**src/rtl/dbram_stream_reader.sv**
```systemverilog
`default_nettype none
// +--------------------------------------------------------------------------+
// | dbram_stream_reader: streams LEN words from BASE_ADDR of the 2048x60     |
// | double-buffered BRAM (port A) onto a valid/ready stream, absorbing the   |
// | fixed RAM read latency with a credit-checked valid pipe and output FIFO. |
// | Optional m_last output: define DBRAM_READER_LAST_EN.                     |
// | Revision: 1.0                                                            |
// +--------------------------------------------------------------------------+
module dbram_stream_reader #(
  parameter int AWIDTH     = 11,
  parameter int DWIDTH     = 60,
  parameter int RD_LATENCY = 2,
  parameter int FIFO_DEPTH = 4
) (
  input  logic              clk,
  input  logic              reset,
  input  logic              start,
  input  logic [AWIDTH-1:0] base_addr,
  input  logic [AWIDTH:0]   len,
  output logic              busy,
  output logic              done,
  output logic [AWIDTH-1:0] ram_addr,
  output logic              ram_wren,
  input  logic [DWIDTH-1:0] ram_rdata,
  output logic              m_valid,
  input  logic              m_ready,
  output logic [DWIDTH-1:0] m_data
`ifdef DBRAM_READER_LAST_EN
  ,
  output logic              m_last
`endif
);

  localparam int c_PW = $clog2(FIFO_DEPTH);
  localparam int c_CW = c_PW + 2;
  localparam logic [c_CW-1:0]   c_DEPTH_W = c_CW'(FIFO_DEPTH);
  localparam logic [c_PW:0]     c_DEPTH_C = (c_PW+1)'(FIFO_DEPTH);
  localparam logic [c_PW:0]     c_CNT_ONE = (c_PW+1)'(1);
  localparam logic [AWIDTH:0]   c_LEN_ONE = (AWIDTH+1)'(1);
  localparam logic [AWIDTH-1:0] c_ADR_ONE = AWIDTH'(1);

  typedef enum logic [1:0] {
    S_IDLE  = 2'd0,
    S_ISSUE = 2'd1,
    S_DRAIN = 2'd2
  } state_t;

  state_t                r_state;
  logic [AWIDTH:0]       r_remaining;
  logic [RD_LATENCY-1:0] r_pipe_v;
  logic [DWIDTH-1:0]     r_mem [FIFO_DEPTH];
  logic [c_PW-1:0]       r_wr_ptr;
  logic [c_PW-1:0]       r_rd_ptr;
  logic [c_PW:0]         r_count;

  logic [c_CW-1:0]       w_inflight;
  logic [c_PW:0]         w_count_next;
  logic                  w_issue;
  logic                  w_push;
  logic                  w_pop;
  logic                  w_drained;

  assign ram_wren = 1'b0;
  assign m_data   = r_mem[r_rd_ptr];
  assign w_push   = r_pipe_v[RD_LATENCY-1];
  assign w_pop    = m_valid & m_ready;

  always_comb begin
    w_inflight = '0;
    for (int i = 0; i < RD_LATENCY; i++) begin
      w_inflight = w_inflight + c_CW'(r_pipe_v[i]);
    end
  end

  // Credit: every issued-but-unpopped word already owns a FIFO slot.
  assign w_issue = (r_state == S_ISSUE) && ((c_CW'(r_count) + w_inflight) < c_DEPTH_W);

  always_comb begin
    w_count_next = r_count;
    if (w_push && !w_pop) begin
      w_count_next = r_count + c_CNT_ONE;
    end else if (!w_push && w_pop) begin
      w_count_next = r_count - c_CNT_ONE;
    end
  end

  // FIFO empties at this edge, so done lands the cycle after the last handshake.
  assign w_drained = (r_pipe_v == '0) &&
                     ((r_count == '0) || ((r_count == c_CNT_ONE) && w_pop));

`ifdef DBRAM_READER_LAST_EN
  logic [RD_LATENCY-1:0] r_pipe_l;
  logic                  r_mem_l [FIFO_DEPTH];
  logic                  w_issue_last;

  assign w_issue_last = w_issue && (r_remaining == c_LEN_ONE);
  assign m_last       = r_mem_l[r_rd_ptr];

  always_ff @(posedge clk) begin
    if (reset) begin
      r_pipe_l <= '0;
      for (int i = 0; i < FIFO_DEPTH; i++) begin
        r_mem_l[i] <= 1'b0;
      end
    end else begin
      r_pipe_l[0] <= w_issue_last;
      for (int i = 1; i < RD_LATENCY; i++) begin
        r_pipe_l[i] <= r_pipe_l[i-1];
      end
      if (w_push) begin
        r_mem_l[r_wr_ptr] <= r_pipe_l[RD_LATENCY-1];
      end
    end
  end
`endif

  always_ff @(posedge clk) begin
    if (reset) begin
      r_state     <= S_IDLE;
      r_remaining <= '0;
      r_pipe_v    <= '0;
      r_wr_ptr    <= '0;
      r_rd_ptr    <= '0;
      r_count     <= '0;
      busy        <= 1'b0;
      done        <= 1'b0;
      ram_addr    <= '0;
      m_valid     <= 1'b0;
      for (int i = 0; i < FIFO_DEPTH; i++) begin
        r_mem[i] <= '0;
      end
    end else begin
      done <= 1'b0;
      case (r_state)
        S_IDLE: begin
          if (start) begin
            ram_addr    <= base_addr;
            r_remaining <= len;
            if (len == '0) begin
              done <= 1'b1;
            end else begin
              r_state <= S_ISSUE;
              busy    <= 1'b1;
            end
          end
        end
        S_ISSUE: begin
          if (w_issue) begin
            ram_addr    <= ram_addr + c_ADR_ONE;
            r_remaining <= r_remaining - c_LEN_ONE;
            if (r_remaining == c_LEN_ONE) begin
              r_state <= S_DRAIN;
            end
          end
        end
        S_DRAIN: begin
          if (w_drained) begin
            done    <= 1'b1;
            busy    <= 1'b0;
            r_state <= S_IDLE;
          end
        end
        default: r_state <= S_IDLE;
      endcase

      r_pipe_v[0] <= w_issue;
      for (int i = 1; i < RD_LATENCY; i++) begin
        r_pipe_v[i] <= r_pipe_v[i-1];
      end

      assert (!(w_push && !w_pop && (r_count == c_DEPTH_C)));
      if (w_push) begin
        r_mem[r_wr_ptr] <= ram_rdata;
        r_wr_ptr        <= r_wr_ptr + 1'b1;
      end
      if (w_pop) begin
        r_rd_ptr <= r_rd_ptr + 1'b1;
      end
      r_count <= w_count_next;
      m_valid <= (w_count_next != '0);
    end
  end

endmodule
`default_nettype wire
```
**config.mk**
```make
export PLATFORM = ihp-sg13g2
export DESIGN_NAME = dbram_stream_reader
export DESIGN_NICKNAME = d
export VERILOG_FILES = /design/src/rtl/dbram_stream_reader.sv
export SDC_FILE = /design/constraint.sdc
export NUM_CORES = 1
export LEC_CHECK = 0
export BUFFER_PORTS_ARGS = -buffer_cell sg13g2_buf_2
export CORE_UTILIZATION = 41
export CTS_CLUSTER_SIZE = 6
export DETAILED_ROUTE_END_ITERATION = 10
export GPL_TIMING_DRIVEN = 1
export PLACE_DENSITY = 0.71
export SYNTH_ARGS = -nofsm -noshare
export SYNTH_HDL_FRONTEND = slang
export SYNTH_SLANG_ARGS = --single-unit
export TNS_END_PERCENT = 10
```
**constraint.sdc**
```tcl
create_clock -name clk -period 1.4 [get_ports clk]
set_clock_uncertainty 0.05 [all_clocks]
set_input_delay 0.07 -clock clk [delete_from_list [all_inputs] [get_ports clk]]
set_output_delay 0.07 -clock clk [all_outputs]
set_load 0.02 [all_outputs]
```
# After elaboration in Yosys (flattened, before gate mapping)
# Memory sizes are Yosys's and may differ from the RTL's. A register that Yosys moved wholly into a read port is not among the register bits.
# Cells that the tools add are included.
# totals
input_bits	87
ramBits	240
ff_bits	37
memories	1
out_inout_bits	75
wordCells	81
# mem_list
name	depth	word_bits	rd	rd_clocked_by_memory_dff	write_ports	line	text
r_mem	4	60	1	1	4	51	logic [DWIDTH-1:0] r_mem [FIFO_DEPTH];
# classes
n_eq_ne	9
n_mux	32
n_lt_le_gt_ge	1
reduce_logical	19
n_addsub	8
bitwise	1
# ops
operator	n
60-bit 2-to-1 mux	1
60-bit OR reduction	1
12-bit 2-to-1 mux	2
12-bit one-hot mux with 2 select lines	1
11-bit 2-to-1 mux	2
11-bit one-hot mux with 2 select lines	1
2-bit 2-to-1 mux	8
12-bit by 1-bit equality test with 1-bit output (second input constant)	1
12-bit zero test	1
1-bit 2-to-1 mux	12
12-bit by 1-bit subtractor with 12-bit output (second input constant)	1
11-bit by 1-bit adder with 11-bit output (second input constant)	1
2-bit inequality test (second input constant)	4
3-bit 2-to-1 mux	2
2-bit one-hot mux with 3 select lines	1
1-bit logical AND	5
5-bit AND reduction	1
2-bit by 1-bit adder with 2-bit output (second input constant)	2
3-bit by 2-bit adder with 4-bit output	1
2-bit zero test	2
4-bit by 3-bit < comparator with 1-bit output (second input constant)	1
1-bit one-hot mux with 2 select lines	2
4-bit AND reduction	1
2-bit nonzero test	2
other kinds (13)	14

# Depth between registers and ports, before layout
# Gate-level depths: netlist (run 1).
# depth
word_depth	6
ltp_mapped	9
mapped_depth_nobuf	5

# Worst setup path after synthesis (run 1)
# OpenSTA, ideal clock, no wires.
# synth_timing
path_kind	register to register
from	register r_count[0]
to	register r_remaining[11]
path_stages_with_launch	10
n_path_buf	4
path_slack_ps	169
arrival_ps	1057
t_required_ps	1225
period_less_slack_ps	1231
setup_ps	125
path_cell_list	dfrbpq_1 -> buf_16 -> or2_1 -> buf_4 -> a21o_2 -> a221oi_1 -> buf_4 -> buf_8 -> o21ai_1 -> a21oi_2
# synth_via
elab_chain_len	5
# synth_lines
element	line	text
start: declaration	54	logic [c_PW:0] r_count;
start signal: assignment	179	r_count <= w_count_next;
3-bit by 2-bit adder with 4-bit output	76	assign w_issue = (r_state == S_ISSUE) && ((c_CW'(r_count) + w_inflight) < c_DEPTH_W);
4-bit by 3-bit < comparator with 1-bit output	76	
1-bit logical AND	76	
2-bit inequality test (no line)	--	
3-bit AND reduction (no line)	--	
end signal: assignment	138	r_remaining <= len;
end signal: assignment	150	r_remaining <= r_remaining - c_LEN_ONE;
end: declaration	49	logic [AWIDTH:0] r_remaining;
# No other way between the ends.
# A chain may end at the register's enable or synchronous reset.

==> results of run 1 <==
## path summary, 6_finish.rpt
path | start | endpoint | slack (ns) | cells after the start
min reg2reg | r_mem[0][12] | r_mem[0][12] | 0.25 | 2
min | reset | r_pipe_v[0] | 0.15 | 3
max | flip-flop | m_data[13] | 0.08 | 4
max reg2reg | r_count[0] | r_remaining[1] | 0.09 | 7
## worst reg2reg max path: stages, from the launching register on
cell and delay, ns:
sg13g2_dfrbpq_2 0.21, sg13g2_or2_1 0.16, sg13g2_a21o_2 0.15, sg13g2_a221oi_1 0.21, sg13g2_buf_4 0.17, sg13g2_buf_1 0.10, sg13g2_nand2_1 0.06, sg13g2_a21oi_1 0.07
## layout by cell type, fill, tap and decap left out, types with 28 or more instances in the layout
cell type               n
sg13g2_tiehi          279
sg13g2_mux4_1          60
sg13g2_nor2_1          28
sg13g2_dlygate4sd3_1   85
sg13g2_a22oi_1         67
sg13g2_buf_8           28
sg13g2_o21ai_1        208
sg13g2_nand2_1        198
sg13g2_buf_16          48
sg13g2_buf_1          125
sg13g2_buf_2          200
sg13g2_nand2b_1       192
sg13g2_dfrbpq_1       278
sg13g2_a21oi_1         30
sg13g2_inv_1           73
## sequential cells by signal, summed over array words and instances (netlist names), named ones only
register	cells
r_remaining	12
m_valid	1
r_state	2
r_rd_ptr	2
r_mem	240
ram_addr	11
r_count	3
r_pipe_v	2
done	1
r_wr_ptr	2
busy	1
## layout make-up
type,instances,area share
Sequential cell,279,0.4137
Multi-Input combinational cell,889,0.2972
Timing Repair Buffer,440,0.1425
Clock buffer,58,0.07304
Tie cell,280,0.06150
Inverter,73,0.01203
## synthesized netlist by cell type
master           number  area, um^2
sg13g2_and3_1         3       38.10
sg13g2_tielo          1       7.258
sg13g2_nor4_2         3       65.32
sg13g2_a21o_2         1       14.52
sg13g2_a21oi_2        4       58.06
sg13g2_mux2_1         3       54.43
sg13g2_xnor2_1        3       43.55
sg13g2_nand3_1       15       136.1
sg13g2_inv_1         73       397.4
sg13g2_a221oi_1       8       116.1
sg13g2_nand2b_1     192        1742
sg13g2_buf_8          7       165.1
sg13g2_or4_1          3       43.55
sg13g2_buf_1         60       435.5
sg13g2_tiehi          1       7.258
sg13g2_a21o_1         6       76.20
sg13g2_a22oi_1       67       726.9
sg13g2_and2_1         6       54.43
sg13g2_and4_1         1       14.52
sg13g2_or2_1          2       18.14
sg13g2_buf_16         1       45.36
sg13g2_nor2b_1        7       63.50
sg13g2_nand2_2        1       10.89
sg13g2_nand3b_1       3       38.10
sg13g2_nand2_1      198        1437
sg13g2_or3_1          2       25.40
sg13g2_nor2_1        28       203.2
sg13g2_and2_2         1       10.89
sg13g2_nand2b_2       2       29.03
sg13g2_o21ai_1      208        1887
sg13g2_nand4_1        5       54.43
sg13g2_mux4_1        60        2286
sg13g2_nor3_2         2       32.66
sg13g2_buf_2         48       435.5
sg13g2_xor2_1         3       43.55
sg13g2_dfrbpq_1     279       13670
sg13g2_a21oi_1       30       272.2
sg13g2_nor3_1        10       90.72
sg13g2_buf_4          5       72.58
sg13g2_nor4_1        12       130.6
## where the power goes
group | internal [W] | switching [W] | total [W]
sequential | 0.0111 | 0.000120 | 0.0112
clock | 0.00547 | 0.00261 | 0.00808
combinational | 0.00144 | 0.000969 | 0.00241
total | 0.0180 | 0.00369 | 0.0217
## what timing repair did
action | 4_1_cts | 5_1_grt
resized for setup | 12 | 14
hold buffers | 83 | 2
setup endpoints to repair | 41 | 46
setup buffers | 0 | 5
pin swaps | 0 | 1
hold endpoints to repair | 264 | 2
## cells by family (layout without fill, tap and decap cells)
family	Yosys count	count (layout)	share of synthesized area
mux	63	63	0.09343
simple gates	496	496	0.1692
buf+inv	194	571	0.06193
flops	279	279	0.5456
xor+xnor	6	6	0.003477
other cells	2	280	0.0005794
compound gates	324	324	0.1258
## through the flow
step / worst slack (ns) / hold WS [ns] / cell area [um^2] / cells
after floorplan: 0.1686 / 0.1156 / 27070 / 1642
after global placement: 0.04923 / 0.2035 / 29050 / 1871
after detailed placement: -0.009879 / 0.2071 / 29050 / 1871
after CTS: -0.005715 / 0.0005048 / 32870 / 2012
after global routing: -0.03273 / 0.1250 / 33040 / 2019
final: 0.07827 / 0.1488 / 33040 / 2019
## layer usage
layer   part of all wire  track usage
Metal5           0.00031            0
Metal4             0.017            0
Metal3              0.42       0.1263
Metal2              0.56       0.2085
==> results.txt, run 1 <==
The run finished with clean final reports. The cell class contributing the biggest share of worst-path delay is buffers and inverters. The HPWL after detailed placement is 37.76 mm. The global-route usage over all layers came out at 0.08158. The number of vias per cell after detailed routing came out at 5.608.

The y dimension of the die is 282.2 um. The number of buffers and inverters on the critical path is 3. The floorplan has 65 rows. The standard cell core area is between 60000 and 70000 um^2. The synthesis-to-layout area growth is 31.88%. The number of pins with negative max-slew slack in the final report is 0. The routed wire length on Metal3 is 21.42 mm. The width of the die is 282.2 um. The total of flip-flops plus latches after synthesis is 279. For this run, the slowest stage of the critical path takes 0.23 ns. The max-cap violation count came out at 0. After clock tree synthesis, the clock-pin slew on the worst setup and hold paths is 0.02 ns. The sequential cell area came out at around 14000 um^2. The summed negative setup slack over all endpoints came out at 0 ns. The total number of H-tree levels is 3.

The total grt overflow came out at 0. At the worst endpoint, the required time is 1.28 ns. The timing-limited maximum frequency came out at 756.6 MHz.

The number of antenna violations at the first check in global routing is 0. The maximum fanout along the worst path is 8. The number of buffers created by CTS came out at between 50 and 60. The post-layout minimum cycle time is 1.322 ns. The tightest min-delay check is of the input port to flip-flop type. After synthesis, the mean cell area works out to 18.37 um^2. The number of placed I/O pins came out at 162. The largest net degree at the start of global routing is 9. The area of combinational cells with multiple inputs is 9820 um^2. The worst setup path is launched from a flip-flop. The tree is rooted in a sg13g2_buf_8. The average wire per standard cell is 25.20 um. The number of warning messages in the yosys log came out at 1. The final net count came out at 2106. The ratio of cells with drive above 1 in the final layout is 0.1501. At the pin with the least slew margin, the transition time is 0.4175 ns. The critical path goes through buf_2 > buf_1 > mux4_1 > buf_2.

The number of violations reported at the end of detailed-routing iteration 0 came out at 577. The final core area utilization came out at 0.5450. The amount of wire on Metal4 after detailed routing is 881 um.

In the synthesized netlist, the number of instances is 1364. Dividing the final minimum period by the clock period gives 0.9441. The number of I/O port buffers came out at 160.

The standby leakage power is ~2000 nW. The area of the mapped netlist is 25050 um^2. The total number of clock tree sinks is approximately 280. The count of antenna-violating nets left after detailed routing is 0. The slowest stage of the critical path is the sg13g2_buf_1 cell. The floorplan step defined a die boundary enclosing 79630 um^2. The part of the Yosys area used for sequential elements is 0.5456. The wire length on Metal2 is 28.57 mm. The tapcell count is 0. The synthesized netlist contains 40 unique library cells.

Setup repair after global routing could not meet its margin everywhere. The total iterations of the first detailed-routing run came out at 4. The longest clock path from root to sink contains 3 buffers. The post-route DRC violation count is 0. The worst-skew pair later-pin latency came out at 0.32 ns.

The routability congestion estimate from global placement is 0.5073. The relative slew slack is 0.8335. The critical path start-end classification is flip-flop to primary output. The final total power came out at ~0.022 W. The via count of the first global-routing pass came out at around 12000. For this block, the routed nets add up to just over 50 mm of wire.

The arrival time reported for the critical path endpoint came out at 1.20 ns. The total power divided by cell area came out at around 660 nW/um^2. The critical path's most frequent cell is sg13g2_buf_2.

TritonCTS built the clock tree. The sort of element at the end of the critical path is a primary output. The first global-routing pass estimated 78.93 mm of wire.

The max-fanout violation count is 0. The repair_antennas step left the layout with diodes totalling 0. The final hold violation count came out at 0. The routed via count is 11320. The filler cells instantiated in the layout total ~3200. The count of final setup violators came out at 0. The maximum vdd ir drop came out at 0.01661 V. The effective utilization at floorplan came out at 0.4133.
No activity file was read; power rests on OpenSTA's default activity.
==> run 2: changes to the inputs <==
--- a/config.mk
+++ b/config.mk
@@ -10,7 +10,6 @@
 export CTS_CLUSTER_SIZE = 6
 export DETAILED_ROUTE_END_ITERATION = 10
 export GPL_TIMING_DRIVEN = 1
-export PLACE_DENSITY = 0.71
 export SYNTH_ARGS = -nofsm -noshare
 export SYNTH_HDL_FRONTEND = slang
 export SYNTH_SLANG_ARGS = --single-unit
==> run 2 against run 1 <==
Net effect:
- non-clock buffer count shrank 8
- setup slack got worse by 0.021 ns
- sequential share of layout area barely moved
==> results.txt, run 2 (synthesized netlist as in run 1, its figures left out) <==
The relative slew slack is 0.8664 (was 0.8335). The tapcell count is 0 (unchanged). The finished layout cell area is 33030 um^2 (was 33040 um^2). The synthesis-to-layout area growth is 31.82% (was 31.88%).

Registers with the most flip-flops: r_mem (240), r_remaining (12), ram_addr (11) (unchanged). The sequential cell area was 13670 um^2 (about the same). The standard cell core area is 60620 um^2 (unchanged).

Outcome: finished, final reports clean (unchanged). The startpoint class of the critical path is a flip-flop (unchanged). The critical path's most frequent cell is sg13g2_buf_2 (unchanged). The slack of the worst reg-to-reg path came out at 0.08 ns (was 0.09 ns). The standby leakage power came out at 1949 nW (was 1958 nW). The average wire per standard cell is 25.42 um (was 25.20 um). The filler cell count was 3238 (was 3193).

The worst reg2reg path startpoint is r_state[0] (was r_count[0]). The measured slew at the worst slew-check pin is 0.3349 ns (was 0.4175 ns). The total power divided by cell area came out at 655.1 nW/um^2 (was 656.5 nW/um^2). The first-pass GRT wire length came out at 79.53 mm (was 78.93 mm). The width of the die is 282.2 um (unchanged). The number of I/O port buffers was 160 (unchanged). The number of buffers created by CTS came out at 56 (unchanged).

The count of final setup violators came out at 0 (unchanged). The routed via count came out at 11130 (was 11320). The post-route DRC violation count is 0 (unchanged). The number of vias per cell after detailed routing is 5.535 (was 5.608). The period utilization is 0.9591 (was 0.9441).

The row count is 65 (unchanged). The summed negative setup slack over all endpoints is 0 ns (unchanged). The maximum vdd ir drop is 0.009548 V (was 0.01661 V). The final wirelength is 51.12 mm (was 50.89 mm). The HPWL reported at the end of detailed placement came out at 37.54 mm (was 37.76 mm). The cell area after placement came out at 29110 um^2 (was 29050 um^2). The sort of element at the end of the critical path is a primary output (unchanged). The number of antenna violations at the first check in global routing is 0 (unchanged). The number of placed I/O pins came out at 162 (unchanged). The total iterations of the first detailed-routing run was 4 (unchanged).

The critical path start-end classification is flip-flop to primary output (unchanged). The final net count came out at 2098 (was 2106). The max-fanout violation count came out at 0 (unchanged). The total number of H-tree levels came out at 3 (unchanged). The least setup slack across all paths after layout came out at 0.05729 ns (was 0.07827 ns). The final total power is 0.02163 W (was 0.02169 W).

The post-place setup slack is 0.04241 ns (was -0.009879 ns). The area of combinational cells with multiple inputs is 9827 um^2 (was 9820 um^2). The via count of the first global-routing pass is 11690 (was 11650). The busiest layer in global routing was Metal2 (unchanged). Cell Chain, Critical Path: buf_2 > buf_2 > mux4_1 > buf_2 (was buf_2 > buf_1 > mux4_1 > buf_2). The Metal3 capacity usage during global routing came out at 0.1280 (was 0.1263). The flip-flop count of the largest register, all copies and words added is 240 (unchanged). The clock tree root driver cell is sg13g2_buf_8 (unchanged). The largest net degree at the start of global routing came out at 9 (unchanged). The delay of the slowest cell on the worst path is 0.28 ns (was 0.23 ns). The global-route usage over all layers came to 0.08275 (was 0.08158).

The max-cap violation count is 0 (unchanged). The y dimension of the die is 282.2 um (unchanged). The hold path startpoint is len[11] (was reset). The most common cell after layout, fill and taps aside is sg13g2_tiehi (unchanged).

The post-layout minimum cycle time came to 1.343 ns (was 1.322 ns). The effective utilization at floorplan was 0.4133 (unchanged). The CTS clock-pin slew for the worst setup and hold paths came out at 0.03 ns (was 0.02 ns). The arrival time reported for the critical path endpoint came to 1.22 ns (was 1.20 ns). The routability congestion estimate from global placement came out at 0.5141 (was 0.5073).

The maximum fanout along the worst path was 5 (was 8). The fraction of Metal4 tracks used by global routing came out at 0.0005401 (was 0). The final antenna diode count came to 0 (unchanged). Commonest non-fill, non-tap cells in the layout: sg13g2_tiehi, sg13g2_dfrbpq_1, sg13g2_o21ai_1 (unchanged). The final hold violation count is 0 (unchanged). The area of the die came out at 79630 um^2 (unchanged). The kind of path behind the tightest hold check was input port to flip-flop (unchanged). The global-route track usage on Metal2 came out at 0.2111 (was 0.2085).

The critical path data required time is 1.28 ns (about the same). The number of buffers inserted by post-CTS setup repair is 0 (unchanged). Setup repair after global routing missed its margin: true (unchanged).

The number of violations reported at the end of detailed-routing iteration 0 is 526 (was 577). The total number of clock tree sinks is 279 (unchanged). The largest register by flop count is r_mem (unchanged). The TritonCTS clock tree was built (unchanged). The number of pins with negative max-slew slack in the final report is 0 (unchanged). The worst-skew pair later-pin latency is 0.31 ns (was 0.32 ns). The ratio of cells with drive above 1 in the final layout is 0.1532 (was 0.1501). The count of antenna-violating nets left after detailed routing is 0 (unchanged).

The timing-limited maximum frequency came to 744.8 MHz (was 756.6 MHz). The total grt overflow is 0 (unchanged). The slowest cell on the critical path was sg13g2_mux4_1 (was sg13g2_buf_1). The maximum clock insertion buffer count is 3 (unchanged).
run 2: repair_timing:
action,in CTS,in global routing
gates resized for setup,10,12
hold buffers,84,0
endpoints found under the hold margin,264,0
setup endpoints to repair,53,85
gates cloned,0,0
run 2: stage by stage:
step,util,hold slack [ns],instances
floorplan,-,0.1156,1642
global placement,0.4802,0.2057,1869
detailed placement,0.4802,0.2074,1869
CTS,0.5434,0.02075,2011
global route,0.5448,0.01723,2011
finish,0.5448,0.05853,2011
run 2: final cells by class:
| class | instances | share of cell area |
|---|---|---|
| flip-flops and latches | 279 | 0.4140 |
| multi-input cells | 889 | 0.2975 |
| repair buffers | 432 | 0.1419 |
| clock buffers | 58 | 0.07307 |
| tie cells | 280 | 0.06153 |
| inverters | 73 | 0.01203 |
run 2: critical path: cells and delay by family (launching register included):
| family | cells | cell delay (ns) |
|---|---|---|
| multiplexers | 1 | 0.28 |
| buffers and inverters | 3 | 0.41 |
| flip-flops | 1 | 0.22 |
run 2: report_power, final:
group / internal, W / switching (W)
Combinational: 0.00143 / 0.000956
Sequential: 0.0111 / 0.000128
Clock: 0.00547 / 0.00257
run 2: path summary, 6_finish.rpt:
kind	to	depth (start not counted)
max	m_data[23]	4
min	r_remaining[11]	4
max reg2reg	ram_addr[9]	8
min reg2reg	r_mem[2][10]	2
run 2: metal layers:
metal	share of wire	wire length [um]	vias to the layer above
Metal5	0.00041	21	-
Metal4	0.018	941	2
Metal3	0.42	21640	137
Metal2	0.56	28520	5023
Metal1	-	-	5969
==> run 3: changes to the inputs <==
--- a/config.mk
+++ b/config.mk
@@ -10,6 +10,7 @@
 export CTS_CLUSTER_SIZE = 6
 export DETAILED_ROUTE_END_ITERATION = 10
 export GPL_TIMING_DRIVEN = 1
+export RECOVER_POWER = 100
 export SYNTH_ARGS = -nofsm -noshare
 export SYNTH_HDL_FRONTEND = slang
 export SYNTH_SLANG_ARGS = --single-unit
==> run 3 against run 2 <==
Net effect:
- fmax up 0.31%
- register-to-register slack about the same
- wire length down 0.11%
- final area down 0.25%
- critical endpoint unchanged
- setup slack better by 0.0041 ns
==> results.txt, run 3 (synthesized netlist as in run 1, its figures left out) <==
The sort of element at the end of the critical path is a primary output (unchanged). The routed wire length on Metal3 came out at 21.70 mm (was 21.64 mm). The area of the die came out at 79630 um^2 (unchanged).

The wire length on Metal2 was 28.59 mm (was 28.52 mm). The ratio of cells with drive above 1 in the final layout is 0.1387 (was 0.1532). The internal power came out at 0.01797 W (was 0.01798 W). The number of vias per cell after detailed routing is 5.541 (was 5.535). The number of I/O port buffers is 160 (unchanged).

The final net count is 2098 (unchanged). The total number of clock tree sinks is 279 (unchanged). Cell Chain, Critical Path: buf_2 > buf_2 > mux4_1 > buf_2 (unchanged). The maximum vdd ir drop came to 0.009582 V (was 0.009548 V). The final hold violation count is 0 (unchanged). The tapcell count came out at 0 (unchanged). The total grt overflow came out at 0 (unchanged).

Outcome: finished, final reports clean (unchanged). The number of buffers created by CTS is 56 (unchanged). The count of final setup violators was 0 (unchanged). The clock tree root driver cell is sg13g2_buf_8 (unchanged). The critical path's most frequent cell was sg13g2_buf_2 (unchanged). The post-place setup slack was 0.04241 ns (unchanged). The period utilization is 0.9561 (was 0.9591). The standard cell core area came out at 60620 um^2 (unchanged). The count of antenna-violating nets left after detailed routing is 0 (unchanged). The arrival time reported for the critical path endpoint was 1.22 ns (about the same). The final antenna diode count came out at 0 (unchanged). The average wire per standard cell is 25.39 um (was 25.42 um). The switching part of the total power came out at 0.1691 (was 0.1689). The total iterations of the first detailed-routing run is 4 (unchanged). The max-fanout violation count came out at 0 (unchanged). The slack of the worst reg-to-reg path is 0.08 ns (about the same). The timing-limited maximum frequency is 747.1 MHz (was 744.8 MHz). Setup repair after global routing missed its margin: true (unchanged). The global-route usage over all layers came out at 0.08275 (unchanged).

The first-pass GRT wire length is 79.53 mm (unchanged). The effective utilization at floorplan came to 0.4133 (unchanged). The worst hold path cell count came out at 3 (was 4). The via count of the first global-routing pass is 11690 (unchanged). The row count is 65 (unchanged). The standby leakage power is 1950 nW (was 1949 nW). The TritonCTS clock tree is built (unchanged). The amount of wire on Metal4 after detailed routing came to 772 um (was 941 um).

The CTS clock-pin slew for the worst setup and hold paths came out at 0.02 ns (was 0.03 ns). The relative contribution of sequential cells to total power came to 0.518 (about the same). The kind of path behind the tightest hold check is input port to flip-flop (unchanged). Commonest non-fill, non-tap cells in the layout: sg13g2_tiehi, sg13g2_dfrbpq_1, sg13g2_o21ai_1 (unchanged). The slowest cell on the critical path was sg13g2_mux4_1 (unchanged). The width of the die is 282.2 um (unchanged).

The least setup slack across all paths after layout was 0.06140 ns (was 0.05729 ns). The maximum clock insertion buffer count came out at 3 (unchanged). The post-layout minimum cycle time came out at 1.339 ns (was 1.343 ns). The most common cell after layout, fill and taps aside is sg13g2_tiehi (unchanged).

The maximum fanout along the worst path came out at 5 (unchanged). The routed via count came out at 11140 (was 11130). The filler cell count was 3249 (was 3238).

The tightest hold margin is 0.04942 ns (was 0.05853 ns). The routability congestion estimate from global placement came out at 0.5141 (unchanged). The worst-skew pair later-pin latency is 0.31 ns (about the same). The measured slew at the worst slew-check pin came to 0.3342 ns (was 0.3349 ns). The y dimension of the die is 282.2 um (unchanged). The largest net degree at the start of global routing came out at 9 (unchanged).

The startpoint class of the critical path is a flip-flop (unchanged). The total number of H-tree levels came out at 3 (unchanged). The clock power share is 0.372 (about the same). The flip-flop count of the largest register, all copies and words added is 240 (unchanged). The max-cap violation count came to 0 (unchanged). The net switching power of the design came out at 0.003655 W (was 0.003653 W). The post-route DRC violation count came out at 0 (unchanged). The critical path start-end classification was flip-flop to primary output (unchanged).

The HPWL reported at the end of detailed placement is 37.54 mm (unchanged). The number of violations reported at the end of detailed-routing iteration 0 came to 507 (was 526). The number of pins with negative max-slew slack in the final report is 0 (unchanged).

The relative slew slack is 0.8667 (was 0.8664). The delay of the slowest cell on the worst path came out at 0.28 ns (about the same). The number of antenna violations at the first check in global routing is 0 (unchanged). The total power divided by cell area is 656.3 nW/um^2 (was 655.1 nW/um^2). Registers with the most flip-flops: r_mem (240), r_remaining (12), ram_addr (11) (unchanged). The combinational fraction of design power is 0.110 (about the same). The final wirelength came out at 51.06 mm (was 51.12 mm). The sequential cell area is 13670 um^2 (unchanged). The synthesis-to-layout area growth is 31.50% (was 31.82%). The depth of the worst register-to-register path came out at 6 (was 8). The number of buffers inserted by post-CTS setup repair is 0 (unchanged). The area of combinational cells with multiple inputs came out at 9809 um^2 (was 9827 um^2).

The critical path data required time came out at 1.28 ns (about the same). The number of placed I/O pins is 162 (unchanged). The largest register by flop count is r_mem (unchanged).
run 3: per-layer routing:
layer | up-vias | global-route usage | part of all wire
Metal4 | 0 | 0.0005401 | 0.015
Metal2 | 5026 | 0.2111 | 0.56
Metal3 | 147 | 0.1280 | 0.42
Metal1 | 5969 | - | -
Metal5 | - | 0 | 0
run 3: cell type report:
class | instances | share of cell area
Multi-Input combinational cell | 889 | 0.2977
Tie cell | 280 | 0.06168
Timing Repair Buffer | 432 | 0.1403
Inverter | 73 | 0.01206
Sequential cell | 279 | 0.4150
Clock buffer | 58 | 0.07325
run 3: what timing repair did:
action,in CTS,in global routing
hold buffers,84,0
endpoints found under the hold margin,264,0
endpoints found under the setup margin,53,85
gates resized for setup,10,12
run 3: final timing paths:
path                startpoint             end
setup / recovery     flip-flop      m_data[23]
hold reg to reg   r_mem[2][10]    r_mem[2][10]
hold / removal           reset      r_count[0]
setup reg to reg    r_count[1]  r_remaining[0]
run 3: per-stage QoR:
step / setup TNS, ns / utilization / total power (W) / instance area [um^2] / cells
3_5_place_dp: 0 / 0.4802 / 0.01347 / 29110 / 1869
4_1_cts: 0 / 0.5434 / 0.02171 / 32940 / 2011
3_3_place_gp: 0 / 0.4802 / 0.01345 / 29110 / 1869
6_report: 0 / 0.5435 / 0.02162 / 32940 / 2011
2_1_floorplan: 0 / - / 0.01299 / 27070 / 1642
5_1_grt: -0.5420 / 0.5435 / 0.02221 / 32940 / 2011
run 3: power by group through the flow:
| stage | registers (W) | clock network [W] | logic, W |
|---|---|---|---|
| after detailed placement | 0.0113 | 0 | 0.00218 |
| final | 0.0112 | 0.00804 | 0.00237 |
| after global placement | 0.0113 | 0 | 0.00217 |
| after global routing | 0.0112 | 0.00846 | 0.00252 |
| after floorplan | 0.0113 | 0 | 0.00174 |
| after CTS | 0.0112 | 0.00815 | 0.00235 |
run 3: critical path: cells and delay by family, from the launching register on:
kind / cells / cell delay (ns)
buf+inv: 3 / 0.41
mux: 1 / 0.28
flops: 1 / 0.22
